### config.mk
export PLATFORM = ihp-sg13g2
export DESIGN_NAME = pn_seq_gen
export DESIGN_NICKNAME = d
export VERILOG_FILES = /design/src/rtl/pn_seq_gen.sv
export SDC_FILE = /design/constraint.sdc
export NUM_CORES = 1
export LEC_CHECK = 0
export BUFFER_PORTS_ARGS = -buffer_cell sg13g2_buf_2
export CORE_AREA = 18 18 81 84
export DETAILED_ROUTE_END_ITERATION = 10
export DIE_AREA = 0 0 99 102
export PLACE_DENSITY = 0.7
export SKIP_CTS_REPAIR_TIMING = 1
export SLEW_MARGIN = 20
export SYNTH_ARGS = -nofsm -noshare
export SYNTH_HDL_FRONTEND = slang
export SYNTH_SLANG_ARGS = --single-unit
### constraint.sdc
create_clock -name clk -period 1.3 [get_ports clk]
set_input_delay 0.26 -clock clk [delete_from_list [all_inputs] [get_ports clk]]
set_output_delay 0.26 -clock clk [all_outputs]
set_load 0.02 [all_outputs]
### src/rtl/pn_seq_gen.sv
// ---------------------------------------------------------------------------
// pn_seq_gen : parametrised Fibonacci LFSR pseudo-noise generator.
//
// Each generated word holds OUT_W consecutive serial LFSR bits. dout[0] is the
// earliest bit. The word is offered on a valid/ready stream. The generator
// also supports a runtime seed load, an enable, and recovery from an all-zero
// seed.
//
// Optional build macro: PN_ERR_INJECT_EN
//   When this macro is defined, the design gains an err_inject input. A pulse
//   on err_inject arms a single-shot flag. The next filled word then has
//   dout[0] inverted. The LFSR state itself is never corrupted.
//
// Parameters
//   N     : LFSR length (3..32). State bit k-1 holds s[k].
//   TAPS  : feedback mask. Bit k-1 set means s[k] feeds the XOR.
//   SEED  : reset and recovery state. Must be nonzero.
//   OUT_W : serial bits per output word (1..64).
//
// Ports
//   clk        : clock, rising edge
//   reset_n    : synchronous active-low reset
//   en         : generation enable
//   seed_load  : one-cycle pulse, loads seed_in
//   seed_in    : runtime seed (same mapping as SEED)
//   dout       : PN word
//   dout_valid : dout holds a valid word
//   dout_ready : consumer accepts the word when valid && ready
//   err_inject : (PN_ERR_INJECT_EN only) arm a single dout[0] inversion
//   lockup     : sticky flag, an all-zero seed was replaced by SEED
// ---------------------------------------------------------------------------
module pn_seq_gen #(
  parameter int          N     = 7,
  parameter logic [N-1:0] TAPS = 7'h4E,
  parameter logic [N-1:0] SEED = 7'h41,
  parameter int          OUT_W = 8
) (
  input  logic             clk,
  input  logic             reset_n,
  input  logic             en,
  input  logic             seed_load,
  input  logic [N-1:0]     seed_in,
  output logic [OUT_W-1:0] dout,
  output logic             dout_valid,
  input  logic             dout_ready,
`ifdef PN_ERR_INJECT_EN
  input  logic             err_inject,
`endif
  output logic             lockup
);

  // One serial step: s[1] <= feedback, s[k] <= s[k-1].
  function automatic logic [N-1:0] lfsr_step(input logic [N-1:0] s);
    return {s[N-2:0], ^(s & TAPS)};
  endfunction

  logic [N-1:0]     r_state;
  logic [OUT_W-1:0] r_dout;
  logic             r_valid;
  logic             r_lockup;
  logic [N-1:0]     w_next_state;
  logic [OUT_W-1:0] w_word;
  logic             w_fill;
  logic             w_inj;

`ifdef PN_ERR_INJECT_EN
  logic r_inj_armed;
  // A pulse that coincides with a fill is applied to that same fill.
  assign w_inj = r_inj_armed | err_inject;
`else
  assign w_inj = 1'b0;
`endif

  // A new word is produced when the output slot is free or being drained.
  // A seed_load suppresses the fill for that cycle.
  assign w_fill = en & (~r_valid | dout_ready) & ~seed_load;

  // Unroll OUT_W serial steps. Word bit j is s[N] after j steps.
  always_comb begin
    logic [N-1:0] v_s;
    v_s    = r_state;
    w_word = {OUT_W{1'b0}};
    for (int j = 0; j < OUT_W; j++) begin
      w_word[j] = v_s[N-1];
      v_s       = lfsr_step(v_s);
    end
    w_next_state = v_s;
  end

  // LFSR state, output word, and stream and status flags.
  // Priority: reset, then seed_load, then fill, then drain.
  always_ff @(posedge clk) begin
    if (!reset_n) begin
      r_state  <= SEED;
      r_dout   <= {OUT_W{1'b0}};
      r_valid  <= 1'b0;
      r_lockup <= 1'b0;
    end else if (seed_load) begin
      // An all-zero state would lock the LFSR, so substitute SEED instead.
      if (seed_in == {N{1'b0}}) begin
        r_state  <= SEED;
        r_lockup <= 1'b1;
      end else begin
        r_state <= seed_in;
      end
      r_valid <= 1'b0;
    end else if (w_fill) begin
      r_state <= w_next_state;
      r_dout  <= {w_word[OUT_W-1:0]} ^ {{(OUT_W-1){1'b0}}, w_inj};
      r_valid <= 1'b1;
    end else if (r_valid && dout_ready) begin
      r_valid <= 1'b0;
    end else begin
      r_valid <= r_valid;
    end
  end

`ifdef PN_ERR_INJECT_EN
  // Single-shot injection flag. Reset and seed_load clear it; a fill consumes it.
  always_ff @(posedge clk) begin
    if (!reset_n) begin
      r_inj_armed <= 1'b0;
    end else if (seed_load || w_fill) begin
      r_inj_armed <= 1'b0;
    end else begin
      r_inj_armed <= r_inj_armed | err_inject;
    end
  end
`endif

  assign dout       = r_dout;
  assign dout_valid = r_valid;
  assign lockup     = r_lockup;

endmodule

# Word-level counts from Yosys, hierarchy flattened
# Index checks and enable logic that the tools add are counted.
# word_totals
register_bits	17
in_bits	12
out_inout_bits	10
# op_classes
bitwise	6
n_reduce_logical	15
n_mux	5
# ops
operator	n
$reduce_xor A7 Y1	8
$mux W7	3
$logic_not A7 Y1	1
$reduce_and A2 Y1	2
$reduce_bool A2 Y1	2
$not A1 Y1	3
$and A1 B1 Y1	2
$mux W1	2
$reduce_or A2 Y1	1
$logic_and A1 B1 Y1	1
$or A1 B1 Y1	1

# Longest topological paths before layout
# Gate-level depths: netlist of the first run.
# depth
word_depth	6
depth_mapped	5

# Worst setup path after synthesis of the first run
# Ideal clock, no wire load.
# synth_timing
kind	in2reg
from	input port dout_ready
to	register r_dout[0] (netlist: dout[0])
path_buffers	1
arrival_time_ps	712
cell_stages	5
required_ps	1174
setup_slack_ps	462
path_cell_list	nand2b_2 and2_2 buf_8 nand2b_1 a21oi_1
# synth_via
elab_chain_cells	4
# synth_lines
element	line_no	text
start, declared	45	input logic dout_ready,
$or A1 B1 Y1	76	assign w_fill = en & (~r_valid | dout_ready) & ~seed_load;
$and A1 B1 Y1 (2 in a row)	76	
$reduce_and A2 Y1 (no line)	--	
end signal, assigned	95	r_dout <= {OUT_W{1'b0}};
end signal, assigned	109	r_dout <= {w_word[OUT_W-1:0]} ^ {{(OUT_W-1){1'b0}}, w_inj};
end, declared	58	logic [OUT_W-1:0] r_dout;
# No other way between the ends.
# A chain may end at the register's enable or synchronous reset.

# Final worst setup path of the first run
# layout_timing
from	register r_state[3]
to	register r_state[5]
# layout_via
elab_chain_cells	4
# layout_lines
element	line_no	text
start, declared	57	logic [N-1:0] r_state;
start signal, assigned	104	r_state <= seed_in;
start signal, assigned	108	r_state <= w_next_state;
$reduce_xor A7 Y1 (2 in a row)	54	return {s[N-2:0], ^(s & TAPS)};
$mux W7	107	end else if (w_fill) begin
$mux W7	98	end else if (seed_load) begin
# No other way between the ends. The select of a mux whose other input is x is not followed.

==> results by group, run 1 <==
Run status
  • Status: finished clean

Timing
  • Max-fanout violation count: 0
  • Clock Skew: roughly 12 ps
  • Shortest period the worst path allows: 941 ps
  • Slew headroom: between 90% and 100%
  • Final WS setup: 359 ps
  • Pins Over Slew Limit: 0
  • F_max: ~1100 MHz
  • RSZ-0062 raised after global routing: false
  • Final Hold Viols: 0
  • Final Setup Violations: 0
  • Final Cycle Share: 72.4%
  • Setup TNS Final: 0 ps
  • Slew @ Worst Pin: between 200 and 250 ps

Worst setup path
  • Setup CP Type: reg -> reg
  • CP Capture Type: flip-flop
  • Critical Path RT: between 1000 and 1500 ps
  • CP max FO: 6
  • Startpoint types: flip-flop
  • Worst Path Arrival: roughly 1000 ps

Drt
  • Vias post-DR: 740
  • WL per Instance: between 20 and 25 um
  • Starting DRT DRC Count: 42
  • WL Metal3: 1160 um
  • WL Metal4: roughly 44 um
  • DRC violations left: 0
  • Metal2 WL: around 1700 um
  • First-pass DRT Iterations: 3
  • DRT antenna net count: 0
  • Routed WL: 2920 um
  • Via-to-Cell Ratio: 5.14

Place
  • GPL Wtd Cong: roughly 0.49
  • Number of I/O port buffers: 21
  • Dpl hpwl: between 2000 and 2500 um
  • Setup Slack @ Placement: 231 ps

Synth
  • Post-synthesis compound-gate area fraction: 15.0%
  • Sequential element share of the synthesized area: 49.1%
  • Syn Inst Count: 97
  • Yosys cell types: 25
  • Area leader, netlist: dfrbpq_1
  • Synth top area share: 49.1%
  • Post-synthesis simple-gate area fraction: between 10% and 20%
  • Combinational family with the most area after synthesis: simple AND/OR/NAND/NOR gates
  • Cell Area, Synth: between 1500 and 2000 um2
  • Mux contribution to synthesized area: roughly 2.1%
  • Ys Warns: 1
  • Xor and xnor area share after synthesis: 10.3%
  • Synth area leaders: dfrbpq_1 49%, a21oi_1 8.6%, xor2_1 6.0%
  • Yosys reg bits: 17
  • Avg Cell Area, Syn: between 15 and 20 um2

GRT
  • Vias in the first global route: 770
  • GRT overflow: 0
  • Initial antenna violation count: 0
  • Global-route wire length before repair: 4770 um
  • Tot GR Track Use: under 10%
  • Largest net degree at the start of global routing: 9

Layout
  • Share of cells above drive strength 1: a little over a fifth
  • Nets: 155
  • Sequential Area: about 830 um2
  • FILL cells: ~260
  • ANT cells: 0
  • Area Growth Syn to Fin: 19.7%
  • Multi-input logic area: approximately 760 um2

Floorplan
  • Chip Width: 99 um
  • Die Footprint: 10,100 um2
  • Well Taps: 0
  • Initial core utilization: a little over two fifths
  • Core area: 4010 um2
  • Die height: between 100 and 150 um
  • IO Count: 22
  • Standard-cell row count: 17

Pwr
  • Leak: 126 nW
  • Maximum VDD drop: approximately 4100 uV
  • Pwr dens: 545 nW/um2

CTS
  • Htree depth: 2
  • Buffer depth of the longest clock path: 2
  • CTS clk-pin slew, worst paths: 60 ps
  • CTS tree: done
  • Root Driver: buf_2
  • CTS Buf Count: 5
  • Worst-Skew Late Latency: 200 ps
  • CTS Sinks: 17

Run
  • Max Cap Violations: 0

Worst hold path
  • Hold crit path type: in -> reg
final timing paths:
check                                              from                      end  slack, ps  depth (start not counted)
worst max register to register  r_state[3]$_SDFFE_PN0P_  r_state[5]$_SDFFE_PN0P_        360                          4
worst max-delay path            r_state[3]$_SDFFE_PN0P_  r_state[5]$_SDFFE_PN0P_        360                          4
worst min-delay path                          seed_load  dout_valid$_SDFFE_PP0P_        220                          2
worst min register to register      lockup$_SDFFE_PN0P_      lockup$_SDFFE_PN0P_        310                          2
cells by family (layout without fill, tap and decap cells):
logic type / count (synthesis) / in the layout
AND/OR/NAND/NOR: 32 / 32
XOR/XNOR: 12 / 12
multiplexers: 2 / 2
other: 1 / 17
flip-flops: 17 / 17
AO/OA/AOI/OAI: 26 / 26
buffers and inverters: 7 / 38
flip-flops by register name (all words and copies together) (netlist names):
register,count
dout_valid,1
r_state,7
dout,8
lockup,1
worst max-delay path, cell delays in order (launching register included):
cell and delay, ps:
dfrbpq_1 290, xor2_1 190, nand4_1 140, mux2_1 140
o21ai_1 50
layout by cell type, fill, tap and decap left out:
cell type  instances
nor2b_1            1
a21oi_1           16
buf_2             26
nand3_1            1
nor2b_2            1
nand4_1            2
nor4_2             1
nand2_1           11
o21ai_1            3
xor2_1             7
nor2_1             2
dfrbpq_1          17
a21o_1             1
a21oi_2            1
buf_1              7
and2_2             1
inv_1              5
nor3_1             3
nand2b_2           1
xnor2_1            5
mux2_1             2
tiehi             17
and2_1             1
nand2b_1           7
a22oi_1            5
area by class of cell:
cell class	instances	area share (%)
flip-flops and latches	17	41.1
clock inverters	3	0.805
tie cells	17	6.08
inverters	2	0.537
clock buffers	5	2.24
multi-input cells	72	37.4
repair buffers	28	11.9
layer usage:
| layer | global-route usage, % | vias to the layer above | part of all wire (%) |
|---|---|---|---|
| Metal2 | 11.8 | 309 | 59 |
| Metal1 | - | 422 | - |
| Metal4 | 0 | 0 | 1.5 |
| Metal3 | 6.54 | 9 | 40 |
| Metal5 | 0 | - | 0 |
metrics by stage:
stage               cells  hold WS (ps)  utilization [%]  area (um2)  power (mW)
CTS                   144           214             50.6        2030        1.11
floorplan             113           291                -        1810       0.876
global route          144           218             50.6        2030        1.16
detailed placement    136           295             49.0        1970       0.910
finish                144           222             50.6        2030        1.11
global placement      136           283             49.0        1970       0.908
cell usage after synthesis, drive strengths merged:
cell,count
tiehi,1
nor2b,2
dfrbpq,17
nor2,2
nand4,2
buf,5
nand3,1
nand2,11
a21o,1
nand2b,8
a22oi,5
inv,2
o21ai,3
nor4,1
a21oi,17
and2,2
xor2,7
xnor2,5
nor3,3
mux2,2
power by group:
part	internal, mW	switching [mW]
combinational	0.0707	0.0686
clock	0.0833	0.122
sequential	0.737	0.0233
total	0.891	0.214
Note: power is estimated with default switching activity, not from simulation.
==> run 2: changes to the inputs <==
--- a/config.mk
+++ b/config.mk
@@ -5,11 +5,12 @@
 export SDC_FILE = /design/constraint.sdc
 export NUM_CORES = 1
 export LEC_CHECK = 0
+export ABC_AREA = 1
 export BUFFER_PORTS_ARGS = -buffer_cell sg13g2_buf_2
 export CORE_AREA = 18 18 81 84
 export DETAILED_ROUTE_END_ITERATION = 10
 export DIE_AREA = 0 0 99 102
-export PLACE_DENSITY = 0.7
+export PLACE_DENSITY = 0.73
 export SKIP_CTS_REPAIR_TIMING = 1
 export SLEW_MARGIN = 20
 export SYNTH_ARGS = -nofsm -noshare
==> constraint.sdc (replaced) <==
create_clock -name clk -period 0.88 [get_ports clk]
set_input_delay 0.176 -clock clk [delete_from_list [all_inputs] [get_ports clk]]
set_output_delay 0.176 -clock clk [all_outputs]
set_load 0.02 [all_outputs]
==> run 2 against run 1 <==
Synthesized cell count increased by 22%. Fmax increased by 6.9%. Non-clock buffer count up 17. The run now ends with setup timing unresolved. Clock-buffer cell count stayed put.
==> results by group, run 2 <==
Run status
  • Status: finished, violations left (was finished clean)
  • Failing checks: setup timing

Drt
  • WL per Instance: 18.2 um (was 20.3 um)
  • First-pass DRT Iterations: 4 (was 3)
  • Routed WL: 3310 um (was 2920 um)
  • Starting DRT DRC Count: 93 (was 42)
  • DRT antenna net count: 0 (unchanged)
  • Vias post-DR: 905 (was 740)
  • DRC violations left: 0 (unchanged)
  • Via-to-Cell Ratio: 4.97 (was 5.14)

Timing
  • RSZ-0062 raised after global routing: true (was false)
  • Slew @ Worst Pin: 159 ps (was 232 ps)
  • Final Cycle Share: 100% (was 72.4%)
  • Max-fanout violation count: 0 (unchanged)
  • Shortest period the worst path allows: 880 ps (was 941 ps)
  • Final Hold Viols: 0 (unchanged)
  • Pins Over Slew Limit: 0 (unchanged)
  • Clock Skew: 7.44 ps (was 12.0 ps)
  • Final WS setup: -0.250 ps (was 359 ps)
  • Slew headroom: 93.6% (was 90.7%)
  • F_max: 1140 MHz (was 1060 MHz)
  • Final Setup Violations: 1 (was 0)

Synth
  • Sequential element share of the synthesized area: 46.4% (was 49.1%)
  • Area leader, netlist: dfrbpq_1 (unchanged)
  • Post-synthesis compound-gate area fraction: 14.4% (was 15.0%)
  • Yosys cell types: 21 (was 25)
  • Ys Warns: 1 (unchanged)
  • Yosys reg bits: 17 (unchanged)
  • Commonest cells post-synth: 24 x nand2_1, 17 x dfrbpq_1, 16 x a21oi_1 (was 17 x dfrbpq_1, 16 x a21oi_1, 11 x nand2_1)
  • Combinational family with the most area after synthesis: simple AND/OR/NAND/NOR gates (unchanged)
  • Synth top area share: 46.4% (was 49.1%)
  • Synth area leaders: dfrbpq_1 46%, nand2_1 9.7%, a21oi_1 8.1% (was dfrbpq_1 49%, a21oi_1 8.6%, xor2_1 6.0%)
  • Xor and xnor area share after synthesis: 10.5% (was 10.3%)
  • Avg Cell Area, Syn: 15.2 um2 (was 17.5 um2)
  • Syn Inst Count: 118 (was 97)
  • Mux contribution to synthesized area: 0% (was 2.14%)
  • Cell Area, Synth: 1800 um2 (was 1690 um2)
  • Main synth FF type: dfrbpq_1 (unchanged)
  • Most frequent cell after synthesis: nand2_1 (was dfrbpq_1)
  • Post-synthesis simple-gate area fraction: 18.6% (was 17.3%)

Worst setup path
  • Critical path's slowest cell: dfrbpq_2 (was dfrbpq_1)
  • Crit path largest cell delay: 200 ps (was 290 ps)
  • Critical Path RT: 950 ps (was 1370 ps)
  • Setup CP Type: reg -> reg (unchanged)
  • Worst Path Arrival: 950 ps (was 1010 ps)
  • Crit path cell chain: nand2_2 -> nand3_1 -> buf_4 -> nor2_2 -> nand2_1 -> nor2b_2 -> nor2b_2 (was xor2_1 -> nand4_1 -> mux2_1 -> o21ai_1)
  • CP most frequent cell: nor2b_2
  • Worst reg2reg setup slack: -0.2 ps (was 360 ps)
  • Capturing point of the worst reg2reg path: r_state[5]$_SDFFE_PN0P_ (unchanged)
  • CP Capture Type: flip-flop (unchanged)
  • Startpoint types: flip-flop (unchanged)
  • Critical Path Start: dout_valid$_SDFFE_PP0P_ (was r_state[3]$_SDFFE_PN0P_)
  • RR Startpoint: dout_valid$_SDFFE_PP0P_ (was r_state[3]$_SDFFE_PN0P_)
  • CP max FO: 8 (was 6)
  • Worst r2r path cells: 7 (was 4)

Floorplan
  • Standard-cell row count: 17 (unchanged)
  • Die Footprint: 10,100 um2 (unchanged)
  • Initial core utilization: 44.8% (was 42.3%)
  • Well Taps: 0 (unchanged)
  • IO Count: 22 (unchanged)
  • Die height: 102 um (unchanged)
  • Core area: 4010 um2 (unchanged)
  • Chip Width: 99 um (unchanged)

GRT
  • Initial antenna violation count: 0 (unchanged)
  • Global-route wire length before repair: 5160 um (was 4770 um)
  • Tot GR Track Use: 4.77% (was 4.46%)
  • Largest net degree at the start of global routing: 9 (unchanged)
  • GRT overflow: 0 (unchanged)
  • Vias in the first global route: 903 (was 770)

Worst hold path
  • WHS Endpoint: dout_valid$_SDFFE_PP0P_ (unchanged)
  • Hold crit path type: in -> reg (unchanged)
  • Hold Path Origin: reset_n (was seed_load)
  • Hold Path Depth: 3 (was 2)

CTS
  • Htree depth: 2 (unchanged)
  • CTS clk-pin slew, worst paths: 60 ps (about the same)
  • Worst-Skew Late Latency: 190 ps (was 200 ps)
  • CTS Buf Count: 5 (unchanged)
  • Buffer depth of the longest clock path: 2 (unchanged)
  • CTS Sinks: 17 (unchanged)
  • CTS tree: done (unchanged)
  • Root Driver: buf_2 (unchanged)

Place
  • Setup Slack @ Placement: -26.6 ps (was 231 ps)
  • Dpl hpwl: 2570 um (was 2300 um)
  • DP Area: 2120 um2 (was 1970 um2)
  • GPL Wtd Cong: 0.495 (was 0.490)
  • Number of I/O port buffers: 21 (unchanged)

Layout
  • Sequential Area: 838 um2 (was 833 um2)
  • Commonest non-fill, non-tap cell in the layout: buf_2 (unchanged)
  • Nets: 193 (was 155)
  • Area Growth Syn to Fin: 27.5% (was 19.7%)
  • ANT cells: 0 (unchanged)
  • Number of flip-flops in the largest register: 8 (unchanged)
  • Share of cells above drive strength 1: 22.5% (was 21.5%)
  • Commonest non-fill, non-tap cells in the layout: 28 x buf_2, 23 x nand2_1, 20 x buf_1 (was 26 x buf_2, 17 x dfrbpq_1, 17 x tiehi)
  • Multi-input logic area: 793 um2 (was 758 um2)
  • FILL cells: 251 (was 264)
  • Final instance area: 2290 um2 (was 2030 um2)

Pwr
  • Pwr dens: 745 nW/um2 (was 545 nW/um2)
  • Leak: 112 nW (was 126 nW)
  • Pwr Total: 1.71 mW (was 1.11 mW)
  • Maximum VDD drop: 2550 uV (was 4100 uV)

Run
  • Max Cap Violations: 0 (unchanged)
==> run 2: cell count changes after synthesis, sizes merged, moves of 4 or more <==
cell,change
nor2b,+4
nand2,+13
nor2,+4
nand2b,-6
o21ai,+6
inv,+10
==> run 2: layout make-up <==
type / instances / area share, %
clock inverters: 3 / 0.713
multi-input cells: 83 / 34.6
tie cells: 17 / 5.39
flip-flops and latches: 17 / 36.6
clock buffers: 5 / 1.98
repair buffers: 45 / 17.1
inverters: 12 / 3.57
==> run 2: worst max-delay path: cells and delay by family, from the launching register on <==
family	cells	cell delay, ps
buffers and inverters	1	130
DFF	1	200
and+or+nand+nor	6	440
==> run 2: worst max-delay path by stage <==
| stage | slack, ps | cells past startpoint | to |
|---|---|---|---|
| floorplan | 80 | 8 | r_state[5]$_SDFFE_PN0P_ |
| global placement | 20 | 9 | r_state[5]$_SDFFE_PN0P_ |
| detailed placement | -30 | 9 | r_state[5]$_SDFFE_PN0P_ |
| CTS | 4 | 5 | r_state[5]$_SDFFE_PN0P_ |
| global route | -80 | 7 | r_state[5]$_SDFFE_PN0P_ |
| finish | -0.2 | 7 | r_state[5]$_SDFFE_PN0P_ |
==> run 2: metrics by stage <==
stage / cells / hold slack [ps] / utilization (%) / setup TNS [ps]
after global placement: 163 / 277 / 52.9 / 0
after global routing: 182 / 144 / 57.1 / -144
after floorplan: 134 / 320 / - / 0
final: 182 / 167 / 57.1 / -0.250
after detailed placement: 163 / 282 / 52.9 / -34.4
after CTS: 171 / 149 / 54.4 / 0
==> run 2: report_power, final <==
part           internal (mW)  switching, mW
Combinational          0.133          0.146
Clock                  0.123          0.173
Sequential              1.10         0.0318
==> run 2: kinds of logic after synthesis <==
kind of cell	after synthesis
AO/OA/AOI/OAI	28
XOR/XNOR	13
buffers and inverters	17
flip-flops	17
other	1
AND/OR/NAND/NOR	42
==> run 2: routing by layer <==
metal,GRT usage [%],routed length [um],vias up
Metal1,-,-,499
Metal5,0,0,-
Metal4,0,75,0
Metal2,11.7,1820,392
Metal3,7.73,1410,14
==> run 3: changes to the inputs <==
--- a/config.mk
+++ b/config.mk
@@ -6,11 +6,11 @@
 export NUM_CORES = 1
 export LEC_CHECK = 0
 export ABC_AREA = 1
-export BUFFER_PORTS_ARGS = -buffer_cell sg13g2_buf_2
 export CORE_AREA = 18 18 81 84
 export DETAILED_ROUTE_END_ITERATION = 10
 export DIE_AREA = 0 0 99 102
-export PLACE_DENSITY = 0.73
+export DONT_BUFFER_PORTS = 1
+export PLACE_DENSITY = 0.67
 export SKIP_CTS_REPAIR_TIMING = 1
 export SLEW_MARGIN = 20
 export SYNTH_ARGS = -nofsm -noshare
==> run 3 against run 2 <==
The flow now finishes without violations. Final area decreased by 13%. Sequential power is essentially flat. First-iteration DRC count shrank 53%. Sequential share of layout area up 5.5 points. Die area is the same. Critical path type unchanged. Critical endpoint unchanged. Highest routed layer unchanged.
==> results by group, run 3 (same netlist as run 2, synthesis figures left out) <==
Floorplan
  • Die height: 102 um (unchanged)
  • Standard-cell row count: 17 (unchanged)
  • Core area: 4010 um2 (unchanged)
  • Chip Width: 99 um (unchanged)
  • Well Taps: 0 (unchanged)
  • Die Footprint: 10,100 um2 (unchanged)
  • Initial core utilization: 44.8% (unchanged)
  • IO Count: 22 (unchanged)

Worst setup path
  • Worst r2r path cells: 5 (was 7)
  • CP max FO: 4 (was 8)
  • Capturing point of the worst reg2reg path: r_state[5]$_SDFFE_PN0P_ (unchanged)
  • Worst reg2reg setup slack: 80 ps (was -0.2 ps)
  • RR Startpoint: r_state[0]$_SDFFE_PN1P_ (was dout_valid$_SDFFE_PP0P_)
  • Critical Path RT: 950 ps (about the same)
  • Startpoint types: flip-flop (unchanged)
  • Critical Path Start: r_state[0]$_SDFFE_PN1P_ (was dout_valid$_SDFFE_PP0P_)
  • Setup CP Type: reg -> reg (unchanged)
  • CP Capture Type: flip-flop (unchanged)
  • Worst Path Arrival: 880 ps (was 950 ps)

Drt
  • WL Metal4: 13 um (was 75 um)
  • WL per Instance: 19.4 um (was 18.2 um)
  • Routed WL: 2890 um (was 3310 um)
  • WL Metal3: 1280 um (was 1410 um)
  • DRT antenna net count: 0 (unchanged)
  • Starting DRT DRC Count: 44 (was 93)
  • Vias post-DR: 762 (was 905)
  • DRC violations left: 0 (unchanged)
  • Via-to-Cell Ratio: 5.11 (was 4.97)
  • Metal2 WL: 1600 um (was 1820 um)
  • First-pass DRT Iterations: 4 (unchanged)

Worst hold path
  • Hold Path Origin: reset_n (unchanged)
  • Hold crit path type: in -> reg (unchanged)
  • Hold Path Depth: 2 (was 3)
  • WHS Endpoint: dout_valid$_SDFFE_PP0P_ (unchanged)

CTS
  • Buffer depth of the longest clock path: 2 (unchanged)
  • Htree depth: 2 (unchanged)
  • CTS clk-pin slew, worst paths: 60 ps (about the same)
  • CTS Buf Count: 5 (unchanged)
  • CTS Sinks: 17 (unchanged)
  • CTS tree: done (unchanged)
  • Root Driver: buf_2 (unchanged)
  • Worst-Skew Late Latency: 190 ps (about the same)

Place
  • GPL Wtd Cong: 0.486 (was 0.495)
  • Number of I/O port buffers: 0 (was 21)
  • Setup Slack @ Placement: 27.5 ps (was -26.6 ps)
  • Dpl hpwl: 2360 um (was 2570 um)

GRT
  • GRT overflow: 0 (unchanged)
  • Tot GR Track Use: 4.61% (was 4.77%)
  • Initial antenna violation count: 0 (unchanged)
  • Largest net degree at the start of global routing: 11 (was 9)
  • Global-route wire length before repair: 4950 um (was 5160 um)
  • Vias in the first global route: 807 (was 903)

Timing
  • Final WS setup: 76.4 ps (was -0.250 ps)
  • Final Setup Violations: 0 (was 1)
  • Pins Over Slew Limit: 0 (unchanged)
  • Max-fanout violation count: 0 (unchanged)
  • Slew headroom: 93.6% (about the same)
  • RSZ-0062 raised after global routing: false (was true)
  • F_max: 1240 MHz (was 1140 MHz)
  • Final Hold Viols: 0 (unchanged)
  • Shortest period the worst path allows: 804 ps (was 880 ps)
  • Clock Skew: 9.78 ps (was 7.44 ps)
  • Final Cycle Share: 91.3% (was 100%)
  • Setup TNS Final: 0 ps (was -0.250 ps)
  • Slew @ Worst Pin: 161 ps (was 159 ps)

Layout
  • Share of cells above drive strength 1: 14.1% (was 22.5%)
  • Commonest non-fill, non-tap cells in the layout: 22 x nand2_1, 17 x tiehi, 16 x a21oi_1 (was 28 x buf_2, 23 x nand2_1, 20 x buf_1)
  • ANT cells: 0 (unchanged)
  • Area Growth Syn to Fin: 11.2% (was 27.5%)
  • FILL cells: 250 (was 251)
  • Finished Core Util: 49.8% (was 57.1%)
  • Number of flip-flops in the largest register: 8 (unchanged)
  • Commonest non-fill, non-tap cell in the layout: nand2_1 (was buf_2)
  • Nets: 160 (was 193)

Pwr
  • Pwr dens: 822 nW/um2 (was 745 nW/um2)
  • Maximum VDD drop: 12,300 uV (was 2550 uV)
  • Leak: 131 nW (was 112 nW)

Run status
  • Status: finished clean (was finished, violations left)

Run
  • Max Cap Violations: 0 (unchanged)
## run 3: cell types whose count changed in the layout (fill, tap and decap cells not counted), sizes merged
cell / change
buf: -33
## run 3: where the power goes
part | switching (mW) | internal [mW] | total (mW)
Clock | 0.171 | 0.123 | 0.294
Sequential | 0.0470 | 1.10 | 1.15
Combinational | 0.104 | 0.0959 | 0.200
## run 3: worst max-delay path, cell delays in order (launching register included)
cell and delay [ps]:
dfrbpq_2 230, xor2_1 160, xnor2_1 120, nand2_1 60, nor2b_1 80, nor2b_2 40
## run 3: per-layer routing
metal | part of all wire (%) | track usage [%]
Metal4 | 0.45 | 0
Metal3 | 44 | 7.51
Metal5 | 0 | 0
Metal2 | 55 | 11.3
## run 3: worst max path at each step
| stage | end | slack, ps | depth (start not counted) |
|---|---|---|---|
| 2_1_floorplan | r_state[5]$_SDFFE_PN0P_ | 80 | 8 |
| 3_3_place_gp | r_state[5]$_SDFFE_PN0P_ | 80 | 5 |
| 3_5_place_dp | dout[1]$_SDFFE_PN0P_ | 30 | 7 |
| 4_1_cts | dout[1]$_SDFFE_PN0P_ | 10 | 6 |
| 5_1_grt | r_state[5]$_SDFFE_PN0P_ | 4 | 7 |
| 6_report | r_state[5]$_SDFFE_PN0P_ | 80 | 5 |
## run 3: layout make-up
type | count | area [um2] | area share, %
Multi-Input combinational cell | 83 | 789 | 39.5
Timing Repair Buffer | 12 | 99.8 | 5.00
Clock inverter | 3 | 16.3 | 0.817
Clock buffer | 5 | 45.4 | 2.27
Tie cell | 17 | 123 | 6.18
Sequential cell | 17 | 842 | 42.1
Inverter | 12 | 81.6 | 4.09
## run 3: through the flow
step           total power [mW]  hold WS, ps  instance area [um2]  cells
3_3_place_gp               1.34          268                 1900    139
4_1_cts                    1.64         59.0                 1960    147
6_report                   1.64         64.3                 2000    149
5_1_grt                    1.74         31.9                 2000    149
3_5_place_dp               1.35          272                 1900    139
2_1_floorplan              1.32          320                 1910    134
